### config.mk
export PLATFORM = ihp-sg13g2
export DESIGN_NAME = output_logic_read_mem_datos
export DESIGN_NICKNAME = d
export VERILOG_FILES = /design/src/rtl/output_logic_read_mem_datos.sv
export SDC_FILE = /design/constraint.sdc
export NUM_CORES = 1
export LEC_CHECK = 0
export BUFFER_PORTS_ARGS = -buffer_cell sg13g2_buf_4
export CAP_MARGIN = 20
export CORE_MARGIN = 30
export CORE_UTILIZATION = 40
export DETAILED_ROUTE_END_ITERATION = 16
export PLACE_DENSITY_LB_ADDON = 0.05
export RECOVER_POWER = 25
export SLEW_MARGIN = 5
export SYNTH_ARGS = -nofsm -noshare
export SYNTH_HDL_FRONTEND = slang
export SYNTH_SLANG_ARGS = --single-unit
### constraint.sdc
create_clock -name i_clock -period 1.4 [get_ports i_clock]
set_clock_uncertainty 0.2 [all_clocks]
set_input_delay 0 -clock i_clock [delete_from_list [all_inputs] [get_ports i_clock]]
set_output_delay 0 -clock i_clock [all_outputs]
set_load 0.02 [all_outputs]
### src/rtl/output_logic_read_mem_datos.sv
// Load-data output stage behind a synchronous data BRAM: latch the request, then align/extend the returned word.
// Optional macro LOAD_MISALIGN_EXC_EN: misaligned halfword/word loads return 0 with o_error set.
module output_logic_read_mem_datos #(
  parameter int CANT_BITS_SELECT_BYTES_MEM_DATA = 3,
  parameter int CANT_COLUMNAS_MEM_DATOS         = 4,
  parameter int CANT_BITS_DATA                  = 32,
  localparam int LSB_W = (CANT_COLUMNAS_MEM_DATOS > 1) ? $clog2(CANT_COLUMNAS_MEM_DATOS) : 1
) (
  input  logic                                       i_clock,
  input  logic                                       i_reset,
  input  logic                                       i_read_mem,
  input  logic [CANT_BITS_SELECT_BYTES_MEM_DATA-1:0] i_select_bytes_mem_datos,
  input  logic [LSB_W-1:0]                           i_address_mem_LSB,
  input  logic                                       i_flush,
  input  logic [CANT_BITS_DATA-1:0]                  i_dato_mem,
  output logic [CANT_BITS_DATA-1:0]                  o_dato,
  output logic                                       o_valid,
  output logic                                       o_busy,
  output logic                                       o_error
);

  localparam int NUM_HALF = CANT_COLUMNAS_MEM_DATOS / 2;
  localparam int HSEL_W   = (NUM_HALF > 1) ? $clog2(NUM_HALF) : 1;

  // vld_pipe[0]: stage-1 request held, vld_pipe[1]: result registered
  logic [1:0]                                 vld_pipe;
  logic [CANT_BITS_SELECT_BYTES_MEM_DATA-1:0] s1_sel;
  logic [LSB_W-1:0]                           s1_lsb;

  logic [CANT_COLUMNAS_MEM_DATOS-1:0][7:0]    lanes;
  logic [NUM_HALF-1:0][15:0]                  halves;
  logic [7:0]                                 byte_q;
  logic [15:0]                                half_q;
  logic [CANT_BITS_DATA-1:0]                  dato_nxt;
  logic                                       misalign;
  logic                                       capture;

  assign lanes   = i_dato_mem;
  assign halves  = i_dato_mem;
  assign byte_q  = lanes[s1_lsb];
  assign half_q  = halves[s1_lsb[LSB_W-1 -: HSEL_W]];
  // A flush kills the request currently in stage 1; the BRAM word is dropped with it
  assign capture = vld_pipe[0] & ~i_flush;

  always_comb begin
    dato_nxt = '0;
    misalign = 1'b0;
    case (s1_sel[1:0])
      2'd1: dato_nxt = s1_sel[2] ? {{(CANT_BITS_DATA-8){1'b0}}, byte_q}
                                 : {{(CANT_BITS_DATA-8){byte_q[7]}}, byte_q};
      2'd2: dato_nxt = s1_sel[2] ? {{(CANT_BITS_DATA-16){1'b0}}, half_q}
                                 : {{(CANT_BITS_DATA-16){half_q[15]}}, half_q};
      2'd3: dato_nxt = i_dato_mem;
      default: dato_nxt = '0;
    endcase
`ifdef LOAD_MISALIGN_EXC_EN
    misalign = ((s1_sel[1:0] == 2'd2) && s1_lsb[0]) ||
               ((s1_sel[1:0] == 2'd3) && (s1_lsb != '0));
    if (misalign) dato_nxt = '0;
`endif
  end

  always_ff @(posedge i_clock) begin
    if (i_reset) begin
      vld_pipe <= '0;
      s1_sel   <= '0;
      s1_lsb   <= '0;
      o_dato   <= '0;
      o_error  <= 1'b0;
    end else begin
      vld_pipe <= {capture, i_read_mem};
      if (i_read_mem) begin
        s1_sel <= i_select_bytes_mem_datos;
        s1_lsb <= i_address_mem_LSB;
      end
      o_error <= capture & misalign;
      if (capture) o_dato <= dato_nxt;
    end
  end

  assign o_valid = vld_pipe[1];
  assign o_busy  = vld_pipe[0];

endmodule

### ihp-sg13g2_excerpts/config.mk
# From ihp-sg13g2/config.mk (excerpt)
# The design's config.mk overrides what is set with ?=.
export DONT_USE_CELLS += \
sg13g2_lgcp_1 \
sg13g2_sighold \
sg13g2_slgcp_1 \
sg13g2_dfrbp_2
export CORE_MARGIN ?= 17.5
export PLACE_DENSITY ?= 0.65
export MIN_ROUTING_LAYER    ?= Metal2
export MAX_ROUTING_LAYER    ?= Metal5
### ihp-sg13g2_excerpts/tech.lef
# From ihp-sg13g2/lef/sg13g2_tech.lef (excerpt)
LAYER Metal2
  TYPE ROUTING ;
  DIRECTION VERTICAL ;
  PITCH 0.48 ;
  WIDTH 0.20 ;
END Metal2
LAYER Metal3
  TYPE ROUTING ;
  DIRECTION HORIZONTAL ;
  PITCH 0.42 ;
  WIDTH 0.20 ;
END Metal3
LAYER Metal4
  TYPE ROUTING ;
  DIRECTION VERTICAL ;
  PITCH 0.48 ;
  WIDTH 0.20 ;
END Metal4
LAYER Metal5
  TYPE ROUTING ;
  DIRECTION HORIZONTAL ;
  PITCH 0.42 ;
  WIDTH 0.20 ;
END Metal5
# From ihp-sg13g2/lef/sg13g2_stdcell.lef (excerpt)
SITE CoreSite
  CLASS CORE ;
  SIZE 0.48 BY 3.78 ;
END CoreSite
### ihp-sg13g2_excerpts/setRC.tcl
# From ihp-sg13g2/setRC.tcl (excerpt)
# Resistance in kohm and capacitance in pF, per um of wire. Final timing uses extracted values instead.
set_layer_rc -layer Metal2 -resistance 2.53519E-03 -capacitance 1.69121E-04
set_layer_rc -layer Metal3 -resistance 1.54329E-03 -capacitance 1.82832E-04
set_layer_rc -layer Metal4 -resistance 6.31424E-04 -capacitance 1.66454E-04
set_layer_rc -layer Metal5 -resistance 6.84051E-04 -capacitance 8.57431E-05
set_wire_rc -signal -resistance 2.07259E-03 -capacitance 1.73072E-04
set_wire_rc -clock -resistance 2.48603E-03 -capacitance 1.44812E-04
### ihp-sg13g2_excerpts/cells.lib
/* Parts of the Liberty data used for synthesis and timing (excerpt, values as in the source). It
   holds, for a selection of cell families, the type with the most instances after synthesis of the
   first run. It also covers part of the worst setup path after layout of the first run. Delay
   tables are given for some arcs of that path. Where several tables fit an arc's edges, the slowest
   sets its delay; tables that set no delay on this path are left out. Further tables are examples,
   with their first few index points only. Other cells, attributes and tables are omitted. */
/* ihp-sg13g2/lib/sg13g2_stdcell_typ_1p20V_25C.lib */
library (sg13g2_stdcell_typ_1p20V_25C) {
  delay_model : table_lookup;
  capacitive_load_unit (1,pf);
  leakage_power_unit : "1pW";
  time_unit : "1ns";
  voltage_unit : "1V";
  input_threshold_pct_fall : 50;
  input_threshold_pct_rise : 50;
  nom_temperature : 25;
  nom_voltage : 1.2;
  output_threshold_pct_fall : 50;
  output_threshold_pct_rise : 50;
  slew_lower_threshold_pct_fall : 20;
  slew_lower_threshold_pct_rise : 20;
  slew_upper_threshold_pct_fall : 80;
  slew_upper_threshold_pct_rise : 80;
  operating_conditions (sg13g2_stdcell_typ_1p20V_25C) {
    process : 1;
    temperature : 25;
    voltage : 1.2;
  }
  lu_table_template (TIMING_DELAY_7x7ds1) {
    variable_1 : input_net_transition;
    variable_2 : total_output_net_capacitance;
  }
  power_lut_template (passive_POWER_7x1ds1) {
    variable_1 : input_transition_time;
  }
  cell (sg13g2_a21oi_1) {
    area : 9.072;
    cell_leakage_power : 114.477;
    pin (Y) {
      direction : "output";
      function : "!((A1*A2)+B1)";
      max_capacitance : 0.3;
      timing () {
        related_pin : "B1";
        timing_sense : negative_unate;
        timing_type : combinational;
        when : "(A1 * !A2)";
        cell_rise (TIMING_DELAY_7x7ds1) {
          index_1 ("0.0186, 0.0966, 0.174, 0.3294, 0.6408, 1.263, 2.5074");
          index_2 ("0.001, 0.0234, 0.039, 0.0648, 0.108, 0.18, 0.3");
          values ( \
            "0.0442518, 0.177882, 0.26846, 0.41776, 0.667508, 1.08338, 1.7764", \
            "0.0714742, 0.213119, 0.303945, 0.453705, 0.703854, 1.11994, 1.81422", \
            "0.0880628, 0.246723, 0.338496, 0.488213, 0.738568, 1.15557, 1.84807", \
            "0.110441, 0.306734, 0.407092, 0.56081, 0.811394, 1.22783, 1.92065", \
            "0.141166, 0.397947, 0.520893, 0.695059, 0.958079, 1.3774, 2.0701", \
            "0.181362, 0.523613, 0.681658, 0.900786, 1.2082, 1.66193, 2.36418", \
            "0.233712, 0.687653, 0.901985, 1.1898, 1.58521, 2.13159, 2.91669" \
          );
        }
      }
    }
    pin (A1) {
      direction : "input";
      capacitance : 0.00301392;
      rise_capacitance : 0.00298592;
      fall_capacitance : 0.00304192;
    }
    pin (A2) {
      direction : "input";
      capacitance : 0.00304949;
      rise_capacitance : 0.00309582;
      fall_capacitance : 0.00300316;
    }
    pin (B1) {
      direction : "input";
      capacitance : 0.00287829;
      rise_capacitance : 0.0029488;
      fall_capacitance : 0.00280779;
    }
  }
  cell (sg13g2_buf_2) {
    area : 9.072;
    pin (X) {
      direction : "output";
      function : "A";
      max_capacitance : 0.6;
      timing () {
        related_pin : "A";
        timing_sense : positive_unate;
        timing_type : combinational;
        cell_fall (TIMING_DELAY_7x7ds1) {
          index_1 ("0.0186, 0.0966, 0.174, 0.3294, 0.6408, 1.263, 2.5074");
          index_2 ("0.001, 0.0468, 0.078, 0.1296, 0.216, 0.36, 0.6");
          values ( \
            "0.0610477, 0.122568, 0.157706, 0.215185, 0.311077, 0.470558, 0.736255", \
            "0.0973287, 0.160149, 0.195372, 0.252816, 0.348678, 0.508213, 0.773823", \
            "0.121182, 0.185907, 0.221283, 0.278717, 0.374545, 0.533945, 0.799671", \
            "0.154834, 0.224317, 0.259635, 0.317004, 0.4127, 0.572011, 0.837483", \
            "0.200369, 0.278554, 0.314848, 0.371552, 0.466412, 0.625818, 0.890958", \
            "0.25536, 0.348347, 0.386094, 0.442896, 0.537948, 0.696205, 0.961124", \
            "0.323575, 0.436744, 0.478766, 0.539276, 0.635419, 0.794093, 1.05872" \
          );
        }
      }
    }
    pin (A) {
      direction : "input";
      capacitance : 0.00261926;
      rise_capacitance : 0.002663;
      fall_capacitance : 0.00257552;
    }
  }
  cell (sg13g2_dfrbpq_1) {
    area : 48.9888;
    cell_leakage_power : 510.516;
    pin (Q) {
      direction : "output";
      function : "IQ";
      max_capacitance : 0.3;
      timing () {
        related_pin : "CLK";
        timing_sense : non_unate;
        timing_type : rising_edge;
        cell_fall (TIMING_DELAY_7x7ds1) {
          index_1 ("0.0186, 0.0966, 0.174, 0.3294, 0.6408, 1.263, 2.5074");
          index_2 ("0.001, 0.0234, 0.039, 0.0648, 0.108, 0.18, 0.3");
          values ( \
            "0.154285, 0.209118, 0.243731, 0.300859, 0.396453, 0.555453, 0.820278", \
            "0.191894, 0.246853, 0.281603, 0.338701, 0.434144, 0.593605, 0.857955", \
            "0.217177, 0.272107, 0.306819, 0.363899, 0.459339, 0.618299, 0.883161", \
            "0.253708, 0.308658, 0.343414, 0.400468, 0.495945, 0.654813, 0.919667", \
            "0.304544, 0.359502, 0.394272, 0.451322, 0.546755, 0.705678, 0.97054", \
            "0.373717, 0.428682, 0.463415, 0.520528, 0.615938, 0.774976, 1.03977", \
            "0.460282, 0.51517, 0.549932, 0.607023, 0.702482, 0.861511, 1.12629" \
          );
        }
      }
    }
    pin (CLK) {
      direction : "input";
      capacitance : 0.00276968;
      rise_capacitance : 0.00296935;
      fall_capacitance : 0.00253673;
      internal_power () {
        rise_power (passive_POWER_7x1ds1) {
          index_1 ("0.0186, 0.0966, 0.174");
          values ( \
            "0.0110468, 0.0106605, 0.0106869" \
          );
        }
      }
    }
    pin (D) {
      direction : "input";
      capacitance : 0.00141962;
      rise_capacitance : 0.00140953;
      fall_capacitance : 0.00142972;
    }
    pin (RESET_B) {
      direction : "input";
      capacitance : 0.00508666;
      rise_capacitance : 0.00509659;
      fall_capacitance : 0.00507838;
    }
    ff (IQ,IQN) {
      clear : "RESET_B'";
      clocked_on : "CLK";
      next_state : "D";
    }
  }
  cell (sg13g2_o21ai_1) {
    area : 9.072;
    cell_leakage_power : 126.64;
    pin (Y) {
      direction : "output";
      function : "!((A1+A2)*B1)";
      max_capacitance : 0.3;
    }
    pin (A1) {
      direction : "input";
      capacitance : 0.00337155;
      rise_capacitance : 0.00346418;
      fall_capacitance : 0.00327892;
    }
    pin (A2) {
      direction : "input";
      capacitance : 0.0033406;
      rise_capacitance : 0.00352754;
      fall_capacitance : 0.00315366;
    }
    pin (B1) {
      direction : "input";
      capacitance : 0.00320963;
      rise_capacitance : 0.00329962;
      fall_capacitance : 0.00311964;
    }
  }
}
-- After elaboration in Yosys (flattened, before gate mapping)
Cells that the tools add are included.
Widths: inputs -> output; s select.
- reductions and logical operators: 0
- multiplexer cells: 7
- magnitude comparators: 2
- equality and inequality tests: 3
- bitwise gates (word level): 2
- divide/modulo/power cells: 0
- $add $sub $neg: 0
- $mul: 0
- shift-type cells: 0
- operators with widths (cell ; count):
    $pmux 32 s3 ; 1
    $mux 32 ; 2
    $mux 16 ; 2
    $bmux 8 s2 ; 1
    $mux 8 ; 1
    $eq 2x2->1 const B ; 2
    $lt 2x3->1 const B ; 1
    $eq 2x1->1 const B ; 1
    $lt 1x2->1 const B ; 1
    $and 1x1->1 ; 1
    $not 1->1 ; 1
- bits of input ports: 41
- bits in registers: 39
- word-level logic and storage cells: 18
- output and inout bits: 35
- RAM bits: 0
- bits in read-only memories: 0
- memories: 0
- latch bits: 0

-- Logic depth before layout (Yosys ltp)
Gate-level depths: netlist of the first run.
- depth in word-level cells: 4
- depth in mapped cells: 6
- depth with buffers taken out: 4

-- Worst setup path after synthesis of the first run
Ideal clock, no wire load.
- path kind: register to register
- start point: register s1_lsb[1]
- end point: register o_dato[7]
- arrival time: 0.898 ns
- path slack: 0.172 ns
- clock period less this slack: 1.228 ns
- buffers on the path: 1
- stages on the path, launching flop included: 6
- setup time: 0.130 ns
- data required time: 1.070 ns
- cells stage by stage: dfrbpq_1 > nor2b_1 > buf_1 > mux2_1 > a221oi_1 > a21oi_1
- word-level cells in the longest chain between the ends: 4
- elaborated cells on any way between the ends: 7
- those cells by class: mux (7)
- ends and longest elaborated chain (item ; line ; source):
    from (decl) ; 28 ; logic [LSB_W-1:0] s1_lsb;
    from (signal assigned) ; 74 ; s1_lsb <= i_address_mem_LSB;
    $bmux 8 s2 / $mux 16 (equally long branches) ; 40, 41 ;
    $mux 8 (implied by the code) / $mux 16 (equally long branches) ; 40, 41 ;
    $mux 32, on equally long branches ; 49, 51 ;
    $pmux 32 s3 * ; 48 ; case (s1_sel[1:0])
    to (signal assigned) ; 77 ; if (capture) o_dato <= dato_nxt;
    to (decl) ; 16 ; output logic [CANT_BITS_DATA-1:0] o_dato,
Every way passes the cells marked *; elsewhere a longest branch is shown, timed or not. The select of a mux whose other input is x is not followed.
A chain may end at the register's enable or synchronous reset.

-- Final worst setup path of the first run
- start point: register s1_lsb[1]
- end point: register o_dato[0]
Same word-level chain as after synthesis.

-- Use of the excerpt's cells after synthesis of the first run
- cells by type (cell ; count ; area of all instances (µm²)):
    o21ai_1 ; 41 ; 372.0
    dfrbpq_1 ; 39 ; 1910.6
    a21oi_1 ; 38 ; 344.7
    buf_2 ; 5 ; 45.4
    other types (18) ; 135 ; 1475.1
    total ; 258 ; 4147.7

-- Worst setup path after layout of the first run, arc by arc
Extracted parasitics: loads include the wires, and delays are computed at the effective capacitance, not at the whole load.
- path kind: register to register
- clock arrival at the launching flip-flop: 0.2364 ns
- arc by arc (cell ; timing arc ; edge in and out ; input wire delay (ns) ; input transition (ns) ; output load (pF) ; cell delay (ns) ; arrival at the output (ns)):
    dfrbpq_1 ; CLK to Q ; rise to fall ; 0.0000 ; 0.0444 ; 0.0082 ; 0.1843 ; 0.4206
    buf_1 ; A to X ; fall to fall ; 0.0000 ; 0.0340 ; 0.0239 ; 0.1156 ; 0.5362
    buf_2 ; A to X ; fall to fall ; 0.0003 ; 0.0803 ; 0.0528 ; 0.1581 ; 0.6947
    a21oi_1 ; B1 to Y ; fall to rise ; 0.0008 ; 0.0898 ; 0.0405 ; 0.3090 ; 1.0046
    o21ai_1 ; A2 to Y ; rise to fall ; 0.0011 ; 0.3515 ; 0.0045 ; 0.1161 ; 1.1217
    a21oi_1 ; A1 to Y ; fall to rise ; 0.0000 ; 0.0756 ; 0.0054 ; 0.0927 ; 1.2144
- arrival time: 1.2145 ns
- data required time: 1.3035 ns
- path slack: 0.0890 ns

==> results.md, run 1 <==
- Worst VDD drop: 10.1 mV
- First-iteration detailed-routing DRC count: 179
- Setup TNS: 0 ns
- Crit path max fanout: 8
- Vias in the first global route: 2472
- Pwr Density: 398 nW/um2
- Min-delay worst type: input port to flop
- DR WL Metal4: 138 um
- Tmin final: 1.31 ns
- Die area: 26200 um2
- Post-CTS Resized: 0
- Via-to-Cell Ratio: 5.51
- Slew HR: 86.0%
- Starting Density: 41.7%
- Most used cell along the critical path: a21oi_1
- WP data required: 1.30 ns
- Top Layer Used: Metal4
- Final Hold Vio Count: 0
- Placed instance area: 5560 um2
- Critical path launch point type: flop
- Crit path from: s1_lsb[1]
- Finished Cell Area: 6220 um2
- Status: complete, no violations
- Final Max Tran Viols: 0
- Worst path top cell family by delay: compound AO/OA/AOI/OAI gates
- Number of distinct library cells after synthesis: 22
- Mapped Avg Cell Area: 16.1 um2
- Worst path slowest cell: a21oi_1
- Crit Path Category: flop to flop
- Clock latency on the worst-skew pair: 0.24 ns
- R2R setup slack: 0.09 ns
- Die H: 162 um
- Worst Path Buf+Inv: 2
- GRT Total Usage: 5.97%
- Core ar.: 9950 um2
- Max-cap viol count: 0
- Critical path capture point type: flop
- Seq. cell area: 1910 um2
- DP HPWL: 9110 um
- WL/cell: 26.2 um
- Layout area overhead: 50.0%
- GPL Wtd Cong: 0.545
- Number of fill cells: 545
- WP data arrival: 1.21 ns
- Footprint of the multi-input gates: 1960 um2
- Cells after synthesis: 258
- Net count, final: 476
- Synthesized area: 4150 um2
- Largest net degree at the start of global routing: 9
- CTS Buf Count: 9
- H-tree depth: 3
- Antenna cell count: 0
- Routed Antenna Nets: 0
- Total vias in the final route: 2391
- Max stage delay on crit path: 0.31 ns
- Core Rows: 26
- CTS tree: done
- Well tap count: 0
- Final setup fails: 0
- Leakage: 273 nW
- Clock-pin slew on the worst setup and hold paths: 0.04 ns
- Achievable Freq: 763 MHz
- Crit Reg-Reg Startpoint: s1_lsb[1]
- Synth Warn #: 1
- Sequential element share of the synthesized area: 46.1%
- Antenna violations before repair: 0
- Share of layout cells above drive strength 1: 17.5%
- Global route overflow: 0
- First-pass GRT wire length: 16900 um
- Max Root-Sink Buffers: 2
- Metal3 WL: 5280 um
- Hold_sp: i_reset
- CTS Root Cell: buf_4
- CTS sink count: 39
- Die W: 162 um
- RSZ-0062 raised after global routing: no
- Max-fanout violation count: 0
- Final worst-path cycle share: 93.6%
- DRC viols: 0
- Initial DRT Pass Iterations: 4
- Register bit total from synthesis: 39
- Crit path cell chain: buf_1, buf_2, a21oi_1, o21ai_1, a21oi_1
- Port buffer count: 74
- Slew @ Worst Pin: 0.352 ns
- Total wire length: 11400 um
- Io pins: 76
- Metal2 WL: 5960 um
==> worst min-delay path, stage by stage <==
cell and delay [ns]:
dlygate4sd3_1 0.35, buf_4 0.11, a21oi_1 0.03
==> placed cells by master (no fill, tap or decap) <==
cell,synthesis,routed
and4_1,1,1
and2_1,1,1
a221oi_1,25,25
tiehi,1,39
dfrbpq_1,39,39
a21oi_1,38,38
inv_1,4,5
nand2b_2,1,1
nor3_1,1,1
nand3b_1,1,1
nor2b_1,19,19
mux2_1,18,18
buf_4,4,66
dlygate4sd3_1,0,40
o21ai_1,41,41
buf_1,16,50
tielo,1,1
nor2_2,2,2
nand2_1,29,29
buf_2,5,7
nor2_1,2,2
nand2b_1,8,8
==> power by group <==
group | total, mW | internal (mW) | switching [mW]
Combinational | 0.399 | 0.217 | 0.182
Sequential | 1.59 | 1.57 | 0.0208
Clock | 0.489 | 0.237 | 0.251
==> logic make-up (layout without fill, tap and decap cells) <==
family	Yosys count	after routing	synth area share, %
AOI/OAI and AO/OA	104	104	26.0
and+or+nand+nor	65	65	13.3
buffers and inverters	30	168	6.39
muxes	18	18	7.87
other	2	40	0.350
DFF	39	39	46.1
==> path summary, 6_finish.rpt <==
kind,end,cells past startpoint
max reg2reg,o_dato[0],5
min reg2reg,o_dato[14],2
max,o_dato[0],5
min,s1_lsb[1],3
==> cells in the mapped netlist <==
cell	count	share of area, %
buf_2	5	1.1
nor2_2	2	0.52
nand2b_1	8	1.7
buf_4	4	1.4
mux2_1	18	7.9
and4_1	1	0.35
and2_1	1	0.22
a21oi_1	38	8.3
nor2b_1	19	4.2
nor2_1	2	0.35
inv_1	4	0.52
buf_1	16	2.8
nor3_1	1	0.22
o21ai_1	41	9.0
tielo	1	0.17
a221oi_1	25	8.7
buf_8	1	0.57
dfrbpq_1	39	46
tiehi	1	0.17
nand2b_2	1	0.35
nand2_1	29	5.1
nand3b_1	1	0.31
==> registers in the layout, summed over array words and instances, names as in the netlist <==
name,cells
s1_sel,3
o_dato,32
vld_pipe,2
s1_lsb,2
==> area by class of cell <==
| type | instances | share of cell area, % |
|---|---|---|
| Tie cell | 40 | 4.66 |
| Sequential cell | 39 | 30.7 |
| Timing Repair Buffer | 154 | 30.6 |
| Multi-Input combinational cell | 187 | 31.5 |
| Clock inverter | 1 | 0.0875 |
| Clock buffer | 9 | 2.10 |
| Inverter | 4 | 0.350 |
==> timing repair <==
item	4_1_cts	5_1_grt
setup buffers	0	1
endpoints found under the setup margin	0	3
hold buffers	40	0
hold endpoints to repair	39	0
==> routing by layer <==
layer   vias to the layer above  global-route usage [%]
Metal3                       36                    9.66
Metal2                     1074                    14.8
Metal4                        0                       0
Metal5                        -                       0
Metal1                     1281                       -
==> through the flow <==
| step | utilization, % | setup WS (ns) | std cells | hold WS (ns) | power, mW |
|---|---|---|---|---|---|
| 2_1_floorplan | - | 0.172 | 296 | -0.147 | 1.77 |
| 5_1_grt | 62.5 | 0.0207 | 434 | 0.0924 | 2.57 |
| 3_3_place_gp | 55.8 | 0.103 | 383 | -0.0362 | 1.95 |
| 3_5_place_dp | 55.8 | 0.0848 | 383 | -0.0350 | 1.95 |
| 4_1_cts | 63.7 | 0.0640 | 433 | 0.0846 | 2.51 |
| 6_report | 62.5 | 0.0890 | 434 | 0.0902 | 2.48 |
No activity file was read; power rests on OpenSTA's default activity.
==> inputs of run 2 (changes only) <==
--- a/config.mk
+++ b/config.mk
@@ -12,6 +12,7 @@
 export DETAILED_ROUTE_END_ITERATION = 16
 export PLACE_DENSITY_LB_ADDON = 0.05
 export RECOVER_POWER = 25
+export SETUP_SLACK_MARGIN = 0.1
 export SLEW_MARGIN = 5
 export SYNTH_ARGS = -nofsm -noshare
 export SYNTH_HDL_FRONTEND = slang
==> run 2 against run 1 <==
Sequential power about the same. Critical endpoint unchanged. Combinational power up 2%. Flip-flop and latch count unchanged. First-iteration DRC count down 2.2%. Critical path depth unchanged. Sequential share of layout area down 0.24 points. Maximum frequency up 1.8%. Design area up 0.87%. Setup slack better by 0.023 ns. Count of clock-buffer cells in the layout unchanged. Utilization up 0.55 points. Register-to-register slack better by 0.02 ns.
==> results.md, run 2 (synthesized netlist as in run 1, its figures left out) <==
- Worst Path Buf+Inv: 2
- Worst path slowest cell: dfrbpq_1
- Setup TNS: 0 ns
- Status: complete, no violations
- Crit Reg-Reg Startpoint: s1_lsb[1]
- Clock-pin slew on the worst setup and hold paths: 0.04 ns
- DP HPWL: 9110 um
- CTS tree: done
- Layout area overhead: 51.4%
- Clock latency on the worst-skew pair: 0.23 ns
- Hold_sp: i_reset
- Crit path max fanout: 8
- Core ar.: 9950 um2
- Reg2reg path depth: 5
- Critical path launch point type: flop
- Crit path cell chain: buf_1, buf_2, mux2_1, a221oi_1, a21oi_1
- Leakage: 271 nW
- DRC viols: 0
- Max stage delay on crit path: 0.19 ns
- Final Hold Vio Count: 0
- First-iteration detailed-routing DRC count: 175
- Final worst-path cycle share: 92.0%
- Global route overflow: 0
- Final setup fails: 0
- Well tap count: 0
- Routed Antenna Nets: 0
- Vias in the first global route: 2484
- WP data required: 1.31 ns
- Die W: 162 um
- Worst path top cell family by delay: buffers and inverters
- Slew @ Worst Pin: 0.213 ns
- Max reg flops: 32
- Total vias in the final route: 2365
- Most frequent cells in the layout: buf_4 (68), buf_1 (44), o21ai_1 (41)
- Tmin final: 1.29 ns
- Largest net degree at the start of global routing: 9
- Final Max Tran Viols: 0
- GRT Total Usage: 5.98%
- RSZ-0062 raised after global routing: no
- Core Rows: 26
- Max Root-Sink Buffers: 2
- Port buffer count: 74
- Biggest regs: o_dato x32, s1_sel x3
- Die area: 26200 um2
- First-pass GRT wire length: 17000 um
- Total wire length: 11400 um
- Initial DRT Pass Iterations: 4
- Worst VDD drop: 4.65 mV
- Starting Density: 41.7%
- Antenna violations before repair: 0
- CTS Root Cell: buf_4
- Critical path capture point type: flop
- R2R setup slack: 0.11 ns
- Min-delay worst type: input port to flop
- Finished Cell Area: 6280 um2
- Top reg by flops: o_dato
- WL/cell: 26.2 um
- CTS sink count: 39
- Net count, final: 478
- Placed instance area: 5560 um2
- H-tree depth: 3
- Die H: 162 um
- Achievable Freq: 777 MHz
- GPL Wtd Cong: 0.545
- Crit path from: s1_lsb[1]
- Max-cap viol count: 0
- Worst min-delay path endpoint: s1_lsb[1]
- Max-fanout violation count: 0
- Io pins: 76
- Slew HR: 91.5%
- R2r endpoint: o_dato[0]
- Share of layout cells above drive strength 1: 20.2%
- Hold path depth: 3
- Commonest non-fill, non-tap cell in the layout: buf_4
- CTS Buf Count: 9
- WP data arrival: 1.19 ns
- Antenna cell count: 0
- Via-to-Cell Ratio: 5.42
- Crit Path Category: flop to flop
- Pwr Density: 395 nW/um2
## run 2: changes by cell type in the layout (fill, tap and decap cells not counted), sizes merged
cell  delta
buf      +2
## run 2: layout make-up
type,instances,area (um2)
Clock buffer,9,131
Clock inverter,1,5.44
Fill cell,543,3680
Inverter,4,21.8
Multi-Input combinational cell,187,1970
Sequential cell,39,1910
Tie cell,40,290
Timing Repair Buffer,156,1950
## run 2: worst max path at each step
stage                  to  slack (ns)  cells past startpoint
3_5_place_dp    o_dato[0]        0.08                      5
2_1_floorplan   o_dato[7]        0.17                      5
4_1_cts         o_dato[0]         0.1                      5
6_report        o_dato[0]        0.11                      5
3_3_place_gp    o_dato[0]        0.10                      5
5_1_grt        o_dato[26]        0.06                      5
## run 2: through the flow
| stage | instances | power (mW) | hold slack [ns] | utilization [%] | setup WS, ns |
|---|---|---|---|---|---|
| after detailed placement | 383 | 1.95 | -0.0350 | 55.8 | 0.0848 |
| after global routing | 436 | 2.58 | 0.0923 | 63.1 | 0.0632 |
| after CTS | 434 | 2.51 | 0.0846 | 63.9 | 0.0998 |
| final | 436 | 2.48 | 0.0929 | 63.1 | 0.112 |
| after global placement | 383 | 1.95 | -0.0362 | 55.8 | 0.103 |
| after floorplan | 296 | 1.77 | -0.147 | - | 0.172 |
## run 2: worst min-delay path, stage by stage
cell and delay, ns:
dlygate4sd3_1 0.35, buf_4 0.11, a21oi_1 0.03
## run 2: power by group
part	total, mW	internal, mW	switching, mW
Clock	0.487	0.237	0.249
Combinational	0.405	0.221	0.183
Sequential	1.59	1.57	0.0210
## run 2: routing by layer
layer	GRT usage [%]	share of wire (%)	wire length, um	vias up
Metal5	0	0	0	-
Metal3	9.68	46	5280	35
Metal4	0	1.3	145	0
Metal2	14.8	53	5990	1050
Metal1	-	-	-	1280
## run 2: what timing repair did
item,CTS,global route
hold endpoints to repair,39,0
hold buffers,40,0
pin swaps,1,4
setup endpoints to repair,9,28
gates resized for setup,2,12
setup buffers,1,2
